### config.mk
export PLATFORM = ihp-sg13g2
export DESIGN_NAME = mem_port_arbiter
export DESIGN_NICKNAME = d
export VERILOG_FILES = /design/src/rtl/mem_arb_pkg.sv /design/src/rtl/arb_starve_ctr.sv /design/src/rtl/mem_port_arbiter.sv
export SDC_FILE = /design/constraint.sdc
export NUM_CORES = 1
export LEC_CHECK = 0
export BUFFER_PORTS_ARGS = -buffer_cell sg13g2_buf_1
export CAP_MARGIN = 15
export CORE_MARGIN = 25
export CORE_UTILIZATION = 46
export CTS_BUF_LIST = sg13g2_buf_8
export DETAILED_ROUTE_END_ITERATION = 8
export PLACE_DENSITY = 0.9
export SLEW_MARGIN = 20
export SYNTH_ARGS = -nofsm -noshare
export SYNTH_HDL_FRONTEND = slang
export SYNTH_HIERARCHICAL = 1
export SYNTH_SLANG_ARGS = --single-unit
### constraint.sdc
create_clock -name clk -period 1.3 [get_ports clk]
set_clock_uncertainty 0.1 [all_clocks]
set_input_delay 0.065 -clock clk [delete_from_list [all_inputs] [get_ports clk]]
set_output_delay 0.065 -clock clk [all_outputs]
set_load 0.1 [all_outputs]
### src/rtl/mem_arb_pkg.sv
// Shared types for the IF/DM memory port arbiter: FSM states and owner encoding.
package mem_arb_pkg;

  // Bus widths track the core's instruction/data word definitions.
  localparam int DEF_ADDR_W = 32;
  localparam int DEF_DATA_W = 32;

  localparam logic OWN_IF = 1'b0;
  localparam logic OWN_DM = 1'b1;

  typedef enum logic [1:0] {
    IDLE  = 2'd0,
    ISSUE = 2'd1,
    WAIT  = 2'd2,
    RESP  = 2'd3
  } arb_state_e;

endpackage

### src/rtl/arb_starve_ctr.sv
// Saturating counter of IF requests passed over in favour of DM; sat_o forces an IF grant.
module arb_starve_ctr #(
  parameter int MAX = 4
) (
  input  logic clk,
  input  logic rst_n,
  input  logic inc_i,
  input  logic clr_i,
  output logic sat_o
);

  localparam int W = $clog2(MAX + 1);

  logic [W-1:0] cnt_q;

  always_ff @(posedge clk or negedge rst_n) begin
    if (!rst_n) begin
      cnt_q <= '0;
    end else if (clr_i) begin
      cnt_q <= '0;
    end else if (inc_i && (cnt_q != W'(MAX))) begin
      cnt_q <= cnt_q + W'(1);
    end
  end

  assign sat_o = (cnt_q == W'(MAX));

endmodule

### src/rtl/mem_port_arbiter.sv
// Shares one single-port memory between fetch (IF) and load/store (DM), one access in flight,
// DM priority with an IF starvation guard, fixed memory read latency.
module mem_port_arbiter
  import mem_arb_pkg::*;
#(
  parameter int ADDR_W     = DEF_ADDR_W,
  parameter int DATA_W     = DEF_DATA_W,
  parameter int MEM_LAT    = 2,
  parameter int STARVE_MAX = 4
) (
  input  logic              clk,
  input  logic              rst_n,
  input  logic              if_req_valid,
  input  logic [ADDR_W-1:0] if_req_addr,
  output logic              if_req_ready,
  output logic              if_rsp_valid,
  output logic [DATA_W-1:0] if_rsp_data,
  input  logic              dm_req_valid,
  input  logic              dm_req_we,
  input  logic [ADDR_W-1:0] dm_req_addr,
  input  logic [DATA_W-1:0] dm_req_wdata,
  output logic              dm_req_ready,
  output logic              dm_rsp_valid,
  output logic [DATA_W-1:0] dm_rsp_data,
  output logic              mem_en,
  output logic              mem_we,
  output logic [ADDR_W-1:0] mem_addr,
  output logic [DATA_W-1:0] mem_wdata,
  input  logic [DATA_W-1:0] mem_rdata,
  output logic              busy,
  output logic [1:0]        dbg_state
);

  if (MEM_LAT < 1 || MEM_LAT > 15) begin : g_bad_mem_lat
    $error("mem_port_arbiter: MEM_LAT must be in 1..15");
  end
  if (STARVE_MAX < 1) begin : g_bad_starve_max
    $error("mem_port_arbiter: STARVE_MAX must be >= 1");
  end

  arb_state_e        state_q;
  logic              owner_q;
  logic              we_q;
  logic [3:0]        lat_cnt_q;
  logic              mem_en_q, mem_we_q;
  logic [ADDR_W-1:0] mem_addr_q;
  logic [DATA_W-1:0] mem_wdata_q;
  logic              if_rsp_valid_q, dm_rsp_valid_q;
  logic [DATA_W-1:0] if_rsp_data_q, dm_rsp_data_q;

  // Handshake: a request transfers in the cycle where valid and ready are both 1. Ready is
  // combinational, only asserted in IDLE and only to the arbitration winner; requesters hold
  // valid and payload until ready, and may drop valid before ready without effect.
  logic starve_sat, idle, if_win, dm_win, if_grant, dm_grant;

  assign idle         = rst_n && (state_q == IDLE);
  assign if_win       = if_req_valid && (starve_sat || !dm_req_valid);
  assign dm_win       = dm_req_valid && !if_win;
  assign if_req_ready = idle && if_win;
  assign dm_req_ready = idle && dm_win;
  assign if_grant     = if_req_valid && if_req_ready;
  assign dm_grant     = dm_req_valid && dm_req_ready;

  arb_starve_ctr #(
    .MAX (STARVE_MAX)
  ) u_starve (
    .clk   (clk),
    .rst_n (rst_n),
    .inc_i (dm_grant && if_req_valid),
    .clr_i (if_grant),
    .sat_o (starve_sat)
  );

  always_ff @(posedge clk or negedge rst_n) begin
    if (!rst_n) begin
      state_q        <= IDLE;
      owner_q        <= OWN_IF;
      we_q           <= 1'b0;
      lat_cnt_q      <= '0;
      mem_en_q       <= 1'b0;
      mem_we_q       <= 1'b0;
      mem_addr_q     <= '0;
      mem_wdata_q    <= '0;
      if_rsp_valid_q <= 1'b0;
      dm_rsp_valid_q <= 1'b0;
      if_rsp_data_q  <= '0;
      dm_rsp_data_q  <= '0;
    end else begin
      if_rsp_valid_q <= 1'b0;
      dm_rsp_valid_q <= 1'b0;
      case (state_q)
        IDLE: begin
          if (if_grant || dm_grant) begin
            owner_q     <= dm_grant ? OWN_DM : OWN_IF;
            we_q        <= dm_grant && dm_req_we;
            mem_en_q    <= 1'b1;
            mem_we_q    <= dm_grant && dm_req_we;
            mem_addr_q  <= dm_grant ? dm_req_addr : if_req_addr;
            mem_wdata_q <= (dm_grant && dm_req_we) ? dm_req_wdata : '0;
            state_q     <= ISSUE;
          end
        end
        ISSUE: begin
          // The memory strobe and its payload are only ever visible for this one cycle.
          mem_en_q    <= 1'b0;
          mem_we_q    <= 1'b0;
          mem_addr_q  <= '0;
          mem_wdata_q <= '0;
          lat_cnt_q   <= 4'(MEM_LAT);
          state_q     <= WAIT;
        end
        WAIT: begin
          lat_cnt_q <= lat_cnt_q - 4'd1;
          if (lat_cnt_q == 4'd1) begin
            if (owner_q == OWN_DM) begin
              dm_rsp_data_q  <= we_q ? '0 : mem_rdata;
              dm_rsp_valid_q <= 1'b1;
            end else begin
              if_rsp_data_q  <= mem_rdata;
              if_rsp_valid_q <= 1'b1;
            end
            state_q <= RESP;
          end
        end
        RESP: begin
          state_q <= IDLE;
        end
        default: begin
          state_q <= IDLE;
        end
      endcase
    end
  end

  assign if_rsp_valid = if_rsp_valid_q;
  assign if_rsp_data  = if_rsp_data_q;
  assign dm_rsp_valid = dm_rsp_valid_q;
  assign dm_rsp_data  = dm_rsp_data_q;
  assign mem_en       = mem_en_q;
  assign mem_we       = mem_we_q;
  assign mem_addr     = mem_addr_q;
  assign mem_wdata    = mem_wdata_q;
  assign busy         = (state_q != IDLE);
  assign dbg_state    = state_q;

endmodule

Word level (Yosys, flattened, before mapping)
Index checks and enable logic that the tools add are counted.

operators by class
  $add $sub $neg = 2
  eq/ne operators = 8
  muxes and demuxes = 24
  bitwise operators = 1
  reduce and logical (&&, ||, !) cells = 24

operator list
  kind                 number
  $mux 32              5
  $pmux 32 s2          2
  $logic_and 1x1->1    10
  $mux 1               9
  $pmux 2 s4           1
  $pmux 4 s2           1
  $reduce_bool 2->1    4
  $mux 3               2
  $reduce_and 2->1     3
  $reduce_and 3->1     2
  $eq 2x2->1 const B   2
  $eq 4x1->1 const B   1
  $mux 2               2
  $pmux 1 s2           2
  $sub 4x1->4 const B  1
  $add 3x1->3 const B  1
  $eq 3x3->1 const B   1
  $ne 3x3->1 const B   1
  $eq 2x1->1 const B   1
  $logic_not 1->1      2
  $logic_not 2->1      1
  $logic_or 1x1->1     2
  $ne 2x1->1 const B   1
  $ne 2x2->1 const B   1
  $not 1->1            1

word-level totals
  register bits after elaboration = 143
  input port bits = 133
  output and inout bits = 137
  word-level logic and storage cells = 72

Longest topological paths before layout
Gate-level depths: netlist of run 1.

  depth after elaboration = 11
  gate-level depth with buffers = 10
  mapped depth without buffers = 8

Cells and area by module
The synthesis of run 1 kept the hierarchy.

modules (own cells, without submodules)
  module            times used  cells an instance  area an instance (sq um)  seq. area each (sq um)
  mem_port_arbiter  1           548                11294.6                   6858.4
  arb_starve_ctr    1           14                 254.0                     147.0

Least setup slack after synthesis of run 1
No wires, ideal clock.

  kind = register -> register
  start = reg state_q[1] (netlist: dbg_state[1])
  end = reg u_starve.cnt_q[2]
  setup time = 0.142 ns
  data arrival time = 1.913 ns
  required time = 1.058 ns
  path slack = -0.855 ns
  stages on the path, launching flop included = 9
  path buffers = 1
  clock period less this slack = 2.155 ns
  path through = dfrbpq_1 > buf_16 > nor2_2 > nand2_2 > nor2b_1 > and2_1 > nand3_1 > xor2_1 > nor2_1

between the ends
  cells in the longest elaborated chain, start to end = 7
  elaborated cells between the ends (all ways) = 10
  classes of those cells = mux: 1; reduce/logical: 9

ends and longest elaborated chain
  item                                RTL line                 RTL
  start: declaration                  mem_port_arbiter.sv:41   arb_state_e state_q;
  start signal: assignment            mem_port_arbiter.sv:76   state_q <= IDLE;
  start signal: assignment            mem_port_arbiter.sv:100  state_q <= ISSUE;
  start signal: assignment            mem_port_arbiter.sv:110  state_q <= WAIT;
  $logic_not 2->1                     mem_port_arbiter.sv:56   assign idle = rst_n && (state_q == IDLE);
  $logic_and 1x1->1                   mem_port_arbiter.sv:56
  $logic_and 1x1->1                   mem_port_arbiter.sv:60   assign dm_req_ready = idle && dm_win;
  named net dm_req_ready              mem_port_arbiter.sv:22   output logic dm_req_ready,
  $logic_and 1x1->1                   mem_port_arbiter.sv:62   assign dm_grant = dm_req_valid && dm_req_ready;
  $logic_and 1x1->1                   mem_port_arbiter.sv:69   .inc_i (dm_grant && if_req_valid),
  $logic_and 1x1->1                   arb_starve_ctr.sv:21     end else if (inc_i && (cnt_q != W'(MAX))) begin
  $reduce_bool 2->1 (no source line)  --
  end signal: assignment              arb_starve_ctr.sv:22     cnt_q <= cnt_q + W'(1);
  end: declaration                    arb_starve_ctr.sv:14     logic [W-1:0] cnt_q;

The timed path passes the listed nets, and every way through them passes these cells.
A chain may end at the register's enable or synchronous reset.

Worst setup path in the final report of run 1
  start = reg u_starve.cnt_q[1]
  end = reg mem_wdata_q[17] (netlist: mem_wdata[17])

between the ends
  cells in the longest elaborated chain, start to end = 11
  elaborated cells between the ends (all ways) = 16
  classes of those cells = eq/ne: 2; mux: 3; reduce/logical: 11

ends and longest elaborated chain
  item                    RTL line                RTL
  $eq 3x3->1 *            arb_starve_ctr.sv:26    assign sat_o = (cnt_q == W'(MAX));
  named net starve_sat    mem_port_arbiter.sv:54  logic starve_sat, idle, if_win, dm_win, if_grant, dm_grant;
  $logic_or 1x1->1 *      mem_port_arbiter.sv:57  assign if_win = if_req_valid && (starve_sat || !dm_req_valid);
  $logic_and 1x1->1 *     mem_port_arbiter.sv:57
  $logic_not 1->1         mem_port_arbiter.sv:58  assign dm_win = dm_req_valid && !if_win;
  $logic_and 1x1->1       mem_port_arbiter.sv:58
  $logic_and 1x1->1       mem_port_arbiter.sv:60
  $logic_and 1x1->1       mem_port_arbiter.sv:62
  $logic_and 1x1->1       mem_port_arbiter.sv:99  mem_wdata_q <= (dm_grant && dm_req_we) ? dm_req_wdata : '0;
  $mux 32                 mem_port_arbiter.sv:99
  $mux 32                 mem_port_arbiter.sv:93  if (if_grant || dm_grant) begin
  $pmux 32 s2             mem_port_arbiter.sv:91  case (state_q)
  end signal: assignment  mem_port_arbiter.sv:99
  end: declaration        mem_port_arbiter.sv:47  logic [DATA_W-1:0] mem_wdata_q;

Mark *: on every way through the listed nets, which the timed path passes. The rest lies on a longest branch. The select of a mux whose other input is x is not followed.

==> results of run 1 <==
[cell families after synthesis]
group | Yosys count | synth area share [%]
simple gates | 164 | 11.4
mux | 64 | 10.1
compound gates | 112 | 9.88
flops | 143 | 60.7
buf+inv | 76 | 7.62
xor+xnor | 3 | 0.377
[placed cells by master, fill, tap and decap left out]
cell type and count:
sg13g2_and2_1 33, sg13g2_xor2_1 3, sg13g2_nand2_2 1, sg13g2_nand2b_2 1, sg13g2_buf_4 9, sg13g2_nor4_1 1
sg13g2_nor3_1 1, sg13g2_buf_8 64, sg13g2_a21oi_2 2, sg13g2_dfrbpq_1 141, sg13g2_nand4_1 2, sg13g2_buf_1 336
sg13g2_buf_16 4, sg13g2_inv_2 1, sg13g2_a22oi_1 1, sg13g2_nor2_2 5, sg13g2_nor2_1 5, sg13g2_nand2_1 102
sg13g2_dlygate4sd2_1 1, sg13g2_inv_1 54, sg13g2_dfrbpq_2 2, sg13g2_a21oi_1 4, sg13g2_a21o_1 34, sg13g2_nor2b_2 3
sg13g2_buf_2 21, sg13g2_mux2_1 64, sg13g2_nand3b_1 1, sg13g2_nand2b_1 1, sg13g2_nand3_1 7, sg13g2_and2_2 1
sg13g2_o21ai_1 71, sg13g2_dlygate4sd3_1 131
[power groups by stage]
stage	sequential, mW	clock [mW]	combinational [mW]
3_5_place_dp	9.31	0	10.0
5_1_grt	9.46	4.49	11.0
4_1_cts	9.30	4.25	10.3
6_report	9.35	4.24	10.5
2_1_floorplan	15.3	0	2.06
3_3_place_gp	9.25	0	9.87
[state kept, by name, summed over array words and instances (netlist names)]
name / count
dbg_state: 2
if_rsp_data: 32
lat_cnt_q: 4
dm_rsp_valid: 1
we_q: 1
mem_we: 1
mem_addr: 32
owner_q: 1
dm_rsp_data: 32
u_starve/cnt_q: 3
mem_en: 1
mem_wdata: 32
if_rsp_valid: 1
[how the worst max path moves through the flow]
stage	from	to	cells after the start
after floorplan	u_starve/cnt_q[1]	u_starve/cnt_q[2]	10
after global placement	u_starve/cnt_q[1]	mem_addr[15]	7
after detailed placement	u_starve/cnt_q[1]	mem_addr[6]	8
after CTS	u_starve/cnt_q[1]	mem_addr[6]	8
after global routing	u_starve/cnt_q[1]	mem_wdata[7]	10
final	u_starve/cnt_q[1]	mem_wdata[17]	10
[area by class of cell]
class / instances / area [um^2] / area share (%)
Multi-Input combinational cell: 343 / 3690 / 21.0
Inverter: 40 / 220 / 1.25
Clock inverter: 15 / 81.6 / 0.464
Clock buffer: 49 / 1160 / 6.57
Timing Repair Buffer: 517 / 5450 / 31.0
Sequential cell: 143 / 7010 / 39.8
[tightest hold or removal path, stage by stage]
cell	delay [ns]
sg13g2_buf_1	0.10
sg13g2_and2_2	0.12
sg13g2_nand3b_1	0.04
sg13g2_a21oi_1	0.06
[through the flow]
step	util [%]	std cells
final	71.9	1107
after global placement	56.4	886
after floorplan	-	562
after CTS	70.4	1084
after global routing	71.9	1107
after detailed placement	56.4	887
[what timing repair did]
action	CTS	global route
resized for setup	3	26
pin swaps	0	7
endpoints found under the hold margin	134	0
cloned	0	0
setup buffers	1	25
endpoints found under the setup margin	14	79
hold buffers	132	0
[per-layer routing]
metal,routed length [um],track usage [%],up-vias
Metal3,15500,16.2,275
Metal4,1910,0.850,8
Metal1,-,-,3060
Metal2,20000,28.9,3082
Metal5,75,0.0812,-
==> metrics, run 1 <==
Worst Hold Launch if_req_valid; top cell types by occurrence after synthesis sg13g2_dfrbpq_1 (143), sg13g2_nand2_1 (102), sg13g2_o21ai_1 (71); post-route worst setup slack -0.0107 ns; drt first-iter violations 469; total number of vias 6425; number of rows created at floorplan 41; total core area 24500 um^2; worst-path cell with the longest stage delay sg13g2_dfrbpq_1; sequential share of power 38.7%; Final Cycle Share 101%; final hold slack 0.0242 ns; area fraction of the dominant cell type after synthesis 60.7%; register bit total from synthesis 143; maximum fanout along the worst path 7; Filler cells 963; clock tree root driver cell sg13g2_buf_8; failing checks fanout limit, setup timing; reported net switching power 10.5 mW; number of violations of the max-capacitance limit 0; worst r2r src u_starve/cnt_q[1]; Buffers & Inverters on Critical Path 5; worst setup path class reg2reg; cells traversed along the worst timing path nand2b_2 > nor2_2 > a21oi_2 > buf_2 > nand4_1 > buf_4 > buf_16 > buf_16 > buf_1 > o21ai_1; die boundary width 208 um; Net Sw Frac 43.7%; wire length after detailed routing 37.4 mm; number of antenna violations at the first check in global routing 0; # port buffers 269; height of the die 208 um; class of the tightest hold or removal check in2reg; final setup vio count 1; most prevalent standard cell on the critical path sg13g2_buf_16; post-synthesis sequential area ratio 60.7%; Worst setup SP type register; detailed-placement wirelength estimate 23.9 mm; count of warnings emitted by yosys 4; pin count of the biggest net entering global routing 17; Layout area overhead 52.4%; final hold vios 0; number of search-and-repair iterations in the first detailed-routing pass 4; max-fanout violation count 1; leading cell type by number of instances after synthesis sg13g2_dfrbpq_1; via/cell ratio 5.80; post-route DRC violation count 0; Hold EP u_starve/cnt_q[0]; Cell variety after synth 27; Yosys top cell by area sg13g2_dfrbpq_1; critical path required time 1.37 ns; maximum level of the CTS H-tree 5; all-layer global routing usage 11.1%; Peak supply drop 13.5 mV; slew margin rel. 81.7%; worst setup slack before clock tree synthesis -0.170 ns; capture instance of the worst register-to-register path mem_wdata[17]; Worst Max-Slew Pin Slew 0.458 ns; worst-skew pair later-pin latency 0.30 ns; maximum clock path buffer count 3; leading register cell type out of synthesis sg13g2_dfrbpq_1; GP Congestion 0.596; number of clock buffers inserted by TritonCTS 49; clock-pin slew of the registers on the worst-case setup and hold paths 0.02 ns; area of the die 43500 um^2; Power Internal 13.6 mW; power density of the placed cells 1370 nW/um^2; clock period minus final worst setup slack 1.31 ns; nature of the critical path endpoint register; cells taking the most area after synthesis sg13g2_dfrbpq_1 (61%), sg13g2_mux2_1 (10%), sg13g2_nand2_1 (6.4%), sg13g2_o21ai_1 (5.6%), sg13g2_a21o_1 (3.7%); post-route cell area 17600 um^2; maximum frequency from static timing analysis 0.763 GHz; r2r setup slk -0.01 ns; mean instance size in the synthesized netlist 20.5 um^2; diode count 0; Worst Path Arrival 1.39 ns; share of cells above drive strength 1 10.3%; setup TNS -0.0107 ns; Final Power 24.1 mW; initial core utilization 47.2%; Clock power frac 17.6%; CTS sink cnt 143; clock tree from TritonCTS done; number of cells produced by synthesis 562; IO Count 270; Well Taps 0; overflow left after global routing 0; share of power burned in combinational logic 43.7%; NumNets Final 1227; number of max-slew violations in the final report 0; wire length of the first global-routing pass 52.6 mm; number of cells on the worst reg-to-reg path 10; RSZ-0062 raised after global routing true; Placement Cell Area 13800 um^2; wire length per cell after detailed routing 33.8 um; Crit path max-delay family buffers and inverters; outcome finished with violations; vias in the first global route 6434; hold path depth 4; Post-Syn Area 11500 um^2; Leak Pwr 617 nW; delay of the slowest critical-path stage 0.18 ns; Net Count, Synth 695; antenna viol nets, final 0
Power figures use the tool's default switching activity.
==> run 2: changes to the inputs <==
- REMOVE_ABC_BUFFERS: unset -> 1
==> metrics, run 2 (synthesis results as in run 1) <==
Filler cells 1006; initial core utilization 47.2%; clock period minus final worst setup slack 1.25 ns; power density of the placed cells 1390 nW/um^2; class of the tightest hold or removal check in2reg; Placement Cell Area 13800 um^2; NumNets Final 1212; height of the die 208 um; diode count 0; post-route worst setup slack 0.0533 ns; Final Cycle Share 95.9%; total core area 24500 um^2; top library cells by usage in the layout, fill and taps aside sg13g2_buf_1 (329), sg13g2_dfrbpq_1 (143), sg13g2_dlygate4sd3_1 (133); Peak supply drop 21.8 mV; IO Count 270; GP Congestion 0.606; number of standard cells in the layout, taps in and fillers out 1092; vias in the first global route 6409; worst setup path class reg2out; # port buffers 269; clock-pin slew of the registers on the worst-case setup and hold paths 0.03 ns; wire length after detailed routing 37.5 mm; critical path required time 1.13 ns; antenna viol nets, final 0; wire length of the first global-routing pass 53.0 mm; maximum clock path buffer count 3; cell count after placement 891; worst setup slack before clock tree synthesis -0.0150 ns; final hold slack 0.0629 ns; Worst setup SP type register; all-layer global routing usage 11.3%; Well Taps 0; worst-skew pair later-pin latency 0.30 ns; worst-path cell with the longest stage delay sg13g2_dfrbpq_1; number of cells on the worst reg-to-reg path 7; clock tree from TritonCTS done; maximum fanout along the worst path 4; r2r setup slk 0.07 ns; drt first-iter violations 455; hold path depth 5; CTS sink cnt 143; pin count of the biggest net entering global routing 17; number of max-slew violations in the final report 0; share of cells above drive strength 1 9.34%; outcome finished with violations; max-fanout violation count 1; total number of vias 6339; Worst Max-Slew Pin Slew 0.473 ns; overflow left after global routing 0; number of search-and-repair iterations in the first detailed-routing pass 5; delay of the slowest critical-path stage 0.18 ns; die boundary width 208 um; clock tree root driver cell sg13g2_buf_8; detailed-placement wirelength estimate 24.6 mm; final setup vio count 0; number of rows created at floorplan 41; maximum frequency from static timing analysis 0.802 GHz; Leak Pwr 623 nW; most common library cell in the layout ignoring fill and taps sg13g2_buf_1; final hold vios 0; nature of the critical path endpoint output pin; maximum level of the CTS H-tree 5; post-route cell area 17300 um^2; post-route DRC violation count 0; wire length per cell after detailed routing 34.3 um; failing checks fanout limit; cells traversed along the worst timing path buf_1 > nor2_2 > nand3_1 > a21oi_2 > buf_8; area of the die 43500 um^2; slew margin rel. 81.1%; Layout area overhead 49.5%; via/cell ratio 5.80; number of antenna violations at the first check in global routing 0; number of clock buffers inserted by TritonCTS 49; number of violations of the max-capacitance limit 0; Worst Path Arrival 1.08 ns
run 2: path summary, 6_finish.rpt:
kind | start | endpoint
min reg2reg | dm_rsp_data[17] | dm_rsp_data[17]
min | dm_req_valid | mem_en
min in group asynchronous | rst_n | mem_wdata[3]
max | dbg_state[1] | if_req_ready
max in group asynchronous | rst_n | dm_rsp_data[18]
max reg2reg | u_starve/cnt_q[1] | mem_wdata[13]
run 2: where the power goes:
part | internal (mW) | total [mW] | switching [mW]
clock network | 2.79 | 4.25 | 1.46
logic | 2.07 | 10.4 | 8.37
registers | 8.60 | 9.32 | 0.719
run 2: worst max-delay path, delay by kind of cell, from the launching register on:
family | cells | cell delay [ns]
buffers and inverters | 2 | 0.23
and+or+nand+nor | 2 | 0.28
DFF | 1 | 0.18
AOI/OAI and AO/OA | 1 | 0.11
run 2: layout make-up:
cell class              instances  area, um^2  area share, %
clock buffers                  49        1160           6.69
clock inverters                15        81.6          0.473
inverters                      40         220           1.27
multi-input cells             343        3680           21.3
flip-flops and latches        143        7010           40.6
repair buffers                502        5120           29.6
run 2: repair_timing:
action / 4_1_cts / 5_1_grt
pin swaps: 0 / 2
hold buffers: 133 / 0
hold endpoints to repair: 134 / 0
endpoints found under the setup margin: 14 / 108
setup buffers: 0 / 4
resized for setup: 3 / 13
run 2: per-stage QoR:
step,power [mW],TNS (ns),util (%)
after floorplan,17.1,-170.24,-
after global placement,19.1,0,56.3
after detailed placement,19.3,-0.0962,56.3
after CTS,23.8,0,70.3
after global routing,24.8,-0.0795,70.5
final,24.0,0,70.5
run 2: layer usage:
metal | global-route usage (%) | wire length (um) | vias up
Metal5 | 0 | 0 | -
Metal1 | - | - | 3022
Metal2 | 28.6 | 19100 | 3025
Metal4 | 1.28 | 2280 | 0
Metal3 | 16.7 | 16100 | 292
==> run 3: changes to the inputs <==
- ABC_AREA: unset -> 1
- SETUP_SLACK_MARGIN: unset -> 0.1
==> metrics, run 3 <==
Post-Syn Area 12000 um^2; diode count 0; total number of vias 7978; failing checks fanout limit, setup timing; count of warnings emitted by yosys 4; detailed-placement wirelength estimate 26.6 mm; worst setup path class reg2reg; number of clock buffers inserted by TritonCTS 49; outcome finished with violations; maximum frequency from static timing analysis 0.752 GHz; cells traversed along the worst timing path inv_2 > nor3_2 > buf_2 > inv_2 > a21oi_2 > nand2_2 > nand2_2 > nor2_2 > buf_8 > buf_2 > buf_1 > nand2_1 > o21ai_1; height of the die 211 um; maximum level of the CTS H-tree 5; Buffers & Inverters on Critical Path 6; leading cell type by number of instances after synthesis sg13g2_nand2_1; NumNets Final 1449; r2r setup slk -0.03 ns; total core area 25500 um^2; Peak supply drop 27.2 mV; Top Usage Layer GRT Metal2; slew margin rel. 80.7%; Worst Path Arrival 1.40 ns; post-route worst setup slack -0.0306 ns; Worst setup SP type register; cells taking the most area after synthesis sg13g2_dfrbpq_1 (58%), sg13g2_nand2_1 (22%), sg13g2_nand3_1 (5.2%), sg13g2_o21ai_1 (2.8%), sg13g2_nor2b_1 (2.4%); Power Internal 14.7 mW; number of search-and-repair iterations in the first detailed-routing pass 4; wire length of the first global-routing pass 60.4 mm; reported net switching power 11.8 mW; maximum fanout along the worst path 4; worst-path cell with the longest stage delay sg13g2_dfrbpq_2; power density of the placed cells 1370 nW/um^2; CTS sink cnt 143; drt first-iter violations 785; clock-pin slew of the registers on the worst-case setup and hold paths 0.03 ns; worst setup slack before clock tree synthesis -0.157 ns; # port buffers 269; maximum clock path buffer count 3; Net Sw Frac 44.5%; Metal2 Use GR 32.5%; number of cells produced by synthesis 766; Cell variety after synth 24; leading register cell type out of synthesis sg13g2_dfrbpq_1; clock tree root driver cell sg13g2_buf_8; share of cells above drive strength 1 18.2%; Worst Max-Slew Pin Slew 0.485 ns; initial core utilization 46.9%; max-fanout violation count 1; worst-skew pair later-pin latency 0.30 ns; clock period minus final worst setup slack 1.33 ns; number of rows created at floorplan 42; post-route DRC violation count 0; final hold vios 0; most common library cell in the layout ignoring fill and taps sg13g2_buf_1; all-layer global routing usage 12.2%; clock tree from TritonCTS done; die boundary width 211 um; number of antenna violations at the first check in global routing 0; Leak Pwr 603 nW; Filler cells 941; Final Power 26.6 mW; flip-flop and latch area 7010 um^2; pin count of the biggest net entering global routing 17; post-synthesis sequential area ratio 58.5%; class of the tightest hold or removal check in2async; IO Count 270; GR Metal4 Demand/Resource 4.36%; register bit total from synthesis 143; post-layout util 75.8%; Yosys top cell by area sg13g2_dfrbpq_1; RSZ-0062 raised after global routing true; final setup vio count 15; delay of the slowest critical-path stage 0.18 ns; number of cells on the worst reg-to-reg path 13; antenna viol nets, final 0; area fraction of the dominant cell type after synthesis 58.5%; nature of the critical path endpoint register; via/cell ratio 6.00; Layout area overhead 61.4%; wire length after detailed routing 43.6 mm; worst r2r src u_starve/cnt_q[2]; number of violations of the max-capacitance limit 0; area of the die 44700 um^2; number of max-slew violations in the final report 0; capture instance of the worst register-to-register path mem_wdata[2]; Clock power frac 16.2%; top cell types by occurrence after synthesis sg13g2_nand2_1 (361), sg13g2_dfrbpq_1 (143), sg13g2_nand3_1 (69); GP Congestion 0.597; sequential share of power 36.0%; area of the multi-input gates 4480 um^2; wire length per cell after detailed routing 32.8 um; Metal3 track demand over resource 14.7%; top library cells by usage in the layout, fill and taps aside sg13g2_buf_1 (335), sg13g2_nand2_1 (277), sg13g2_dfrbpq_1 (140); Crit path max-delay family buffers and inverters; Well Taps 0; mean instance size in the synthesized netlist 15.6 um^2; vias in the first global route 7563; Final Cycle Share 102%; overflow left after global routing 0; share of power burned in combinational logic 47.8%; critical path required time 1.37 ns
==> run 3: changes by cell type after synthesis, sizes merged, moves of 10 or more <==
cell,before,now
nand2,103,367
nand3,7,69
buf,36,47
inv,40,50
and2,34,0
mux2,64,0
o21ai,71,37
a21o,34,1
nor2b,3,34
==> run 3: kinds of logic (layout without fill, tap and decap cells) <==
logic type	after synthesis	count (layout)	share of synthesized area, %
compound gates	41	41	3.18
flops	143	143	58.5
simple gates	485	485	31.5
buf+inv	97	660	6.86
==> run 3: worst max-delay path by stage <==
| stage | start | endpoint | slack (ns) | cells after the start |
|---|---|---|---|---|
| floorplan | dbg_state[1] | mem_wdata[0] | -1.41 | 6 |
| CTS | u_starve/cnt_q[2] | if_req_ready | 0.01 | 9 |
| detailed placement | u_starve/cnt_q[2] | mem_wdata[22] | -0.16 | 11 |
| global placement | rst_n | mem_en | -0.04 | 5 |
| finish | u_starve/cnt_q[2] | mem_wdata[2] | -0.03 | 13 |
| global route | u_starve/cnt_q[2] | mem_wdata[2] | -0.12 | 11 |
==> run 3: worst reg2reg max path: stages (launching register included) <==
cell             delay (ns)
sg13g2_dfrbpq_2        0.18
sg13g2_inv_2           0.03
sg13g2_nor3_2          0.04
sg13g2_buf_2           0.08
sg13g2_inv_2           0.03
sg13g2_a21oi_2         0.06
sg13g2_nand2_2         0.05
sg13g2_nand2_2         0.07
sg13g2_nor2_2          0.14
sg13g2_buf_8           0.13
sg13g2_buf_2           0.09
sg13g2_buf_1           0.08
sg13g2_nand2_1         0.06
sg13g2_o21ai_1         0.06
==> run 3: power groups by stage <==
stage | clock, mW | combinational [mW] | sequential [mW]
after floorplan | 0 | 1.75 | 15.6
after global placement | 0 | 10.4 | 9.32
after detailed placement | 0 | 10.6 | 9.39
after CTS | 4.23 | 11.9 | 9.42
after global routing | 4.53 | 13.2 | 9.67
final | 4.30 | 12.7 | 9.55
==> run 3: routing by layer <==
metal / up-vias / wire (um)
Metal1: 3608 / -
Metal2: 3776 / 22200
Metal3: 588 / 14800
Metal4: 6 / 6490
Metal5: - / 35
==> run 3: per-stage QoR <==
step           std cells  cell area (um^2)  TNS (ns)  hold slack (ns)
3_5_place_dp        1108             14600     -2.53            0.136
2_1_floorplan        719             11400   -149.58           0.0620
5_1_grt             1329             19300     -3.25            0.101
4_1_cts             1318             18800         0           0.0379
6_report            1329             19300    -0.187           0.0819
3_3_place_gp        1106             14500    -0.521            0.136
==> run 3: repair_timing <==
| action | CTS | global route |
|---|---|---|
| resized for setup | 118 | 76 |
| hold buffers | 129 | 0 |
| setup buffers | 17 | 11 |
| pin swaps | 22 | 16 |
| endpoints found under the setup margin | 130 | 133 |
| hold endpoints to repair | 129 | 0 |
==> run 3: final cells by class <==
cell class | instances | share of cell area (%)
repair buffers | 546 | 32.6
clock inverters | 15 | 0.422
inverters | 50 | 1.64
multi-input cells | 526 | 23.2
clock buffers | 49 | 5.98
flip-flops and latches | 143 | 36.2
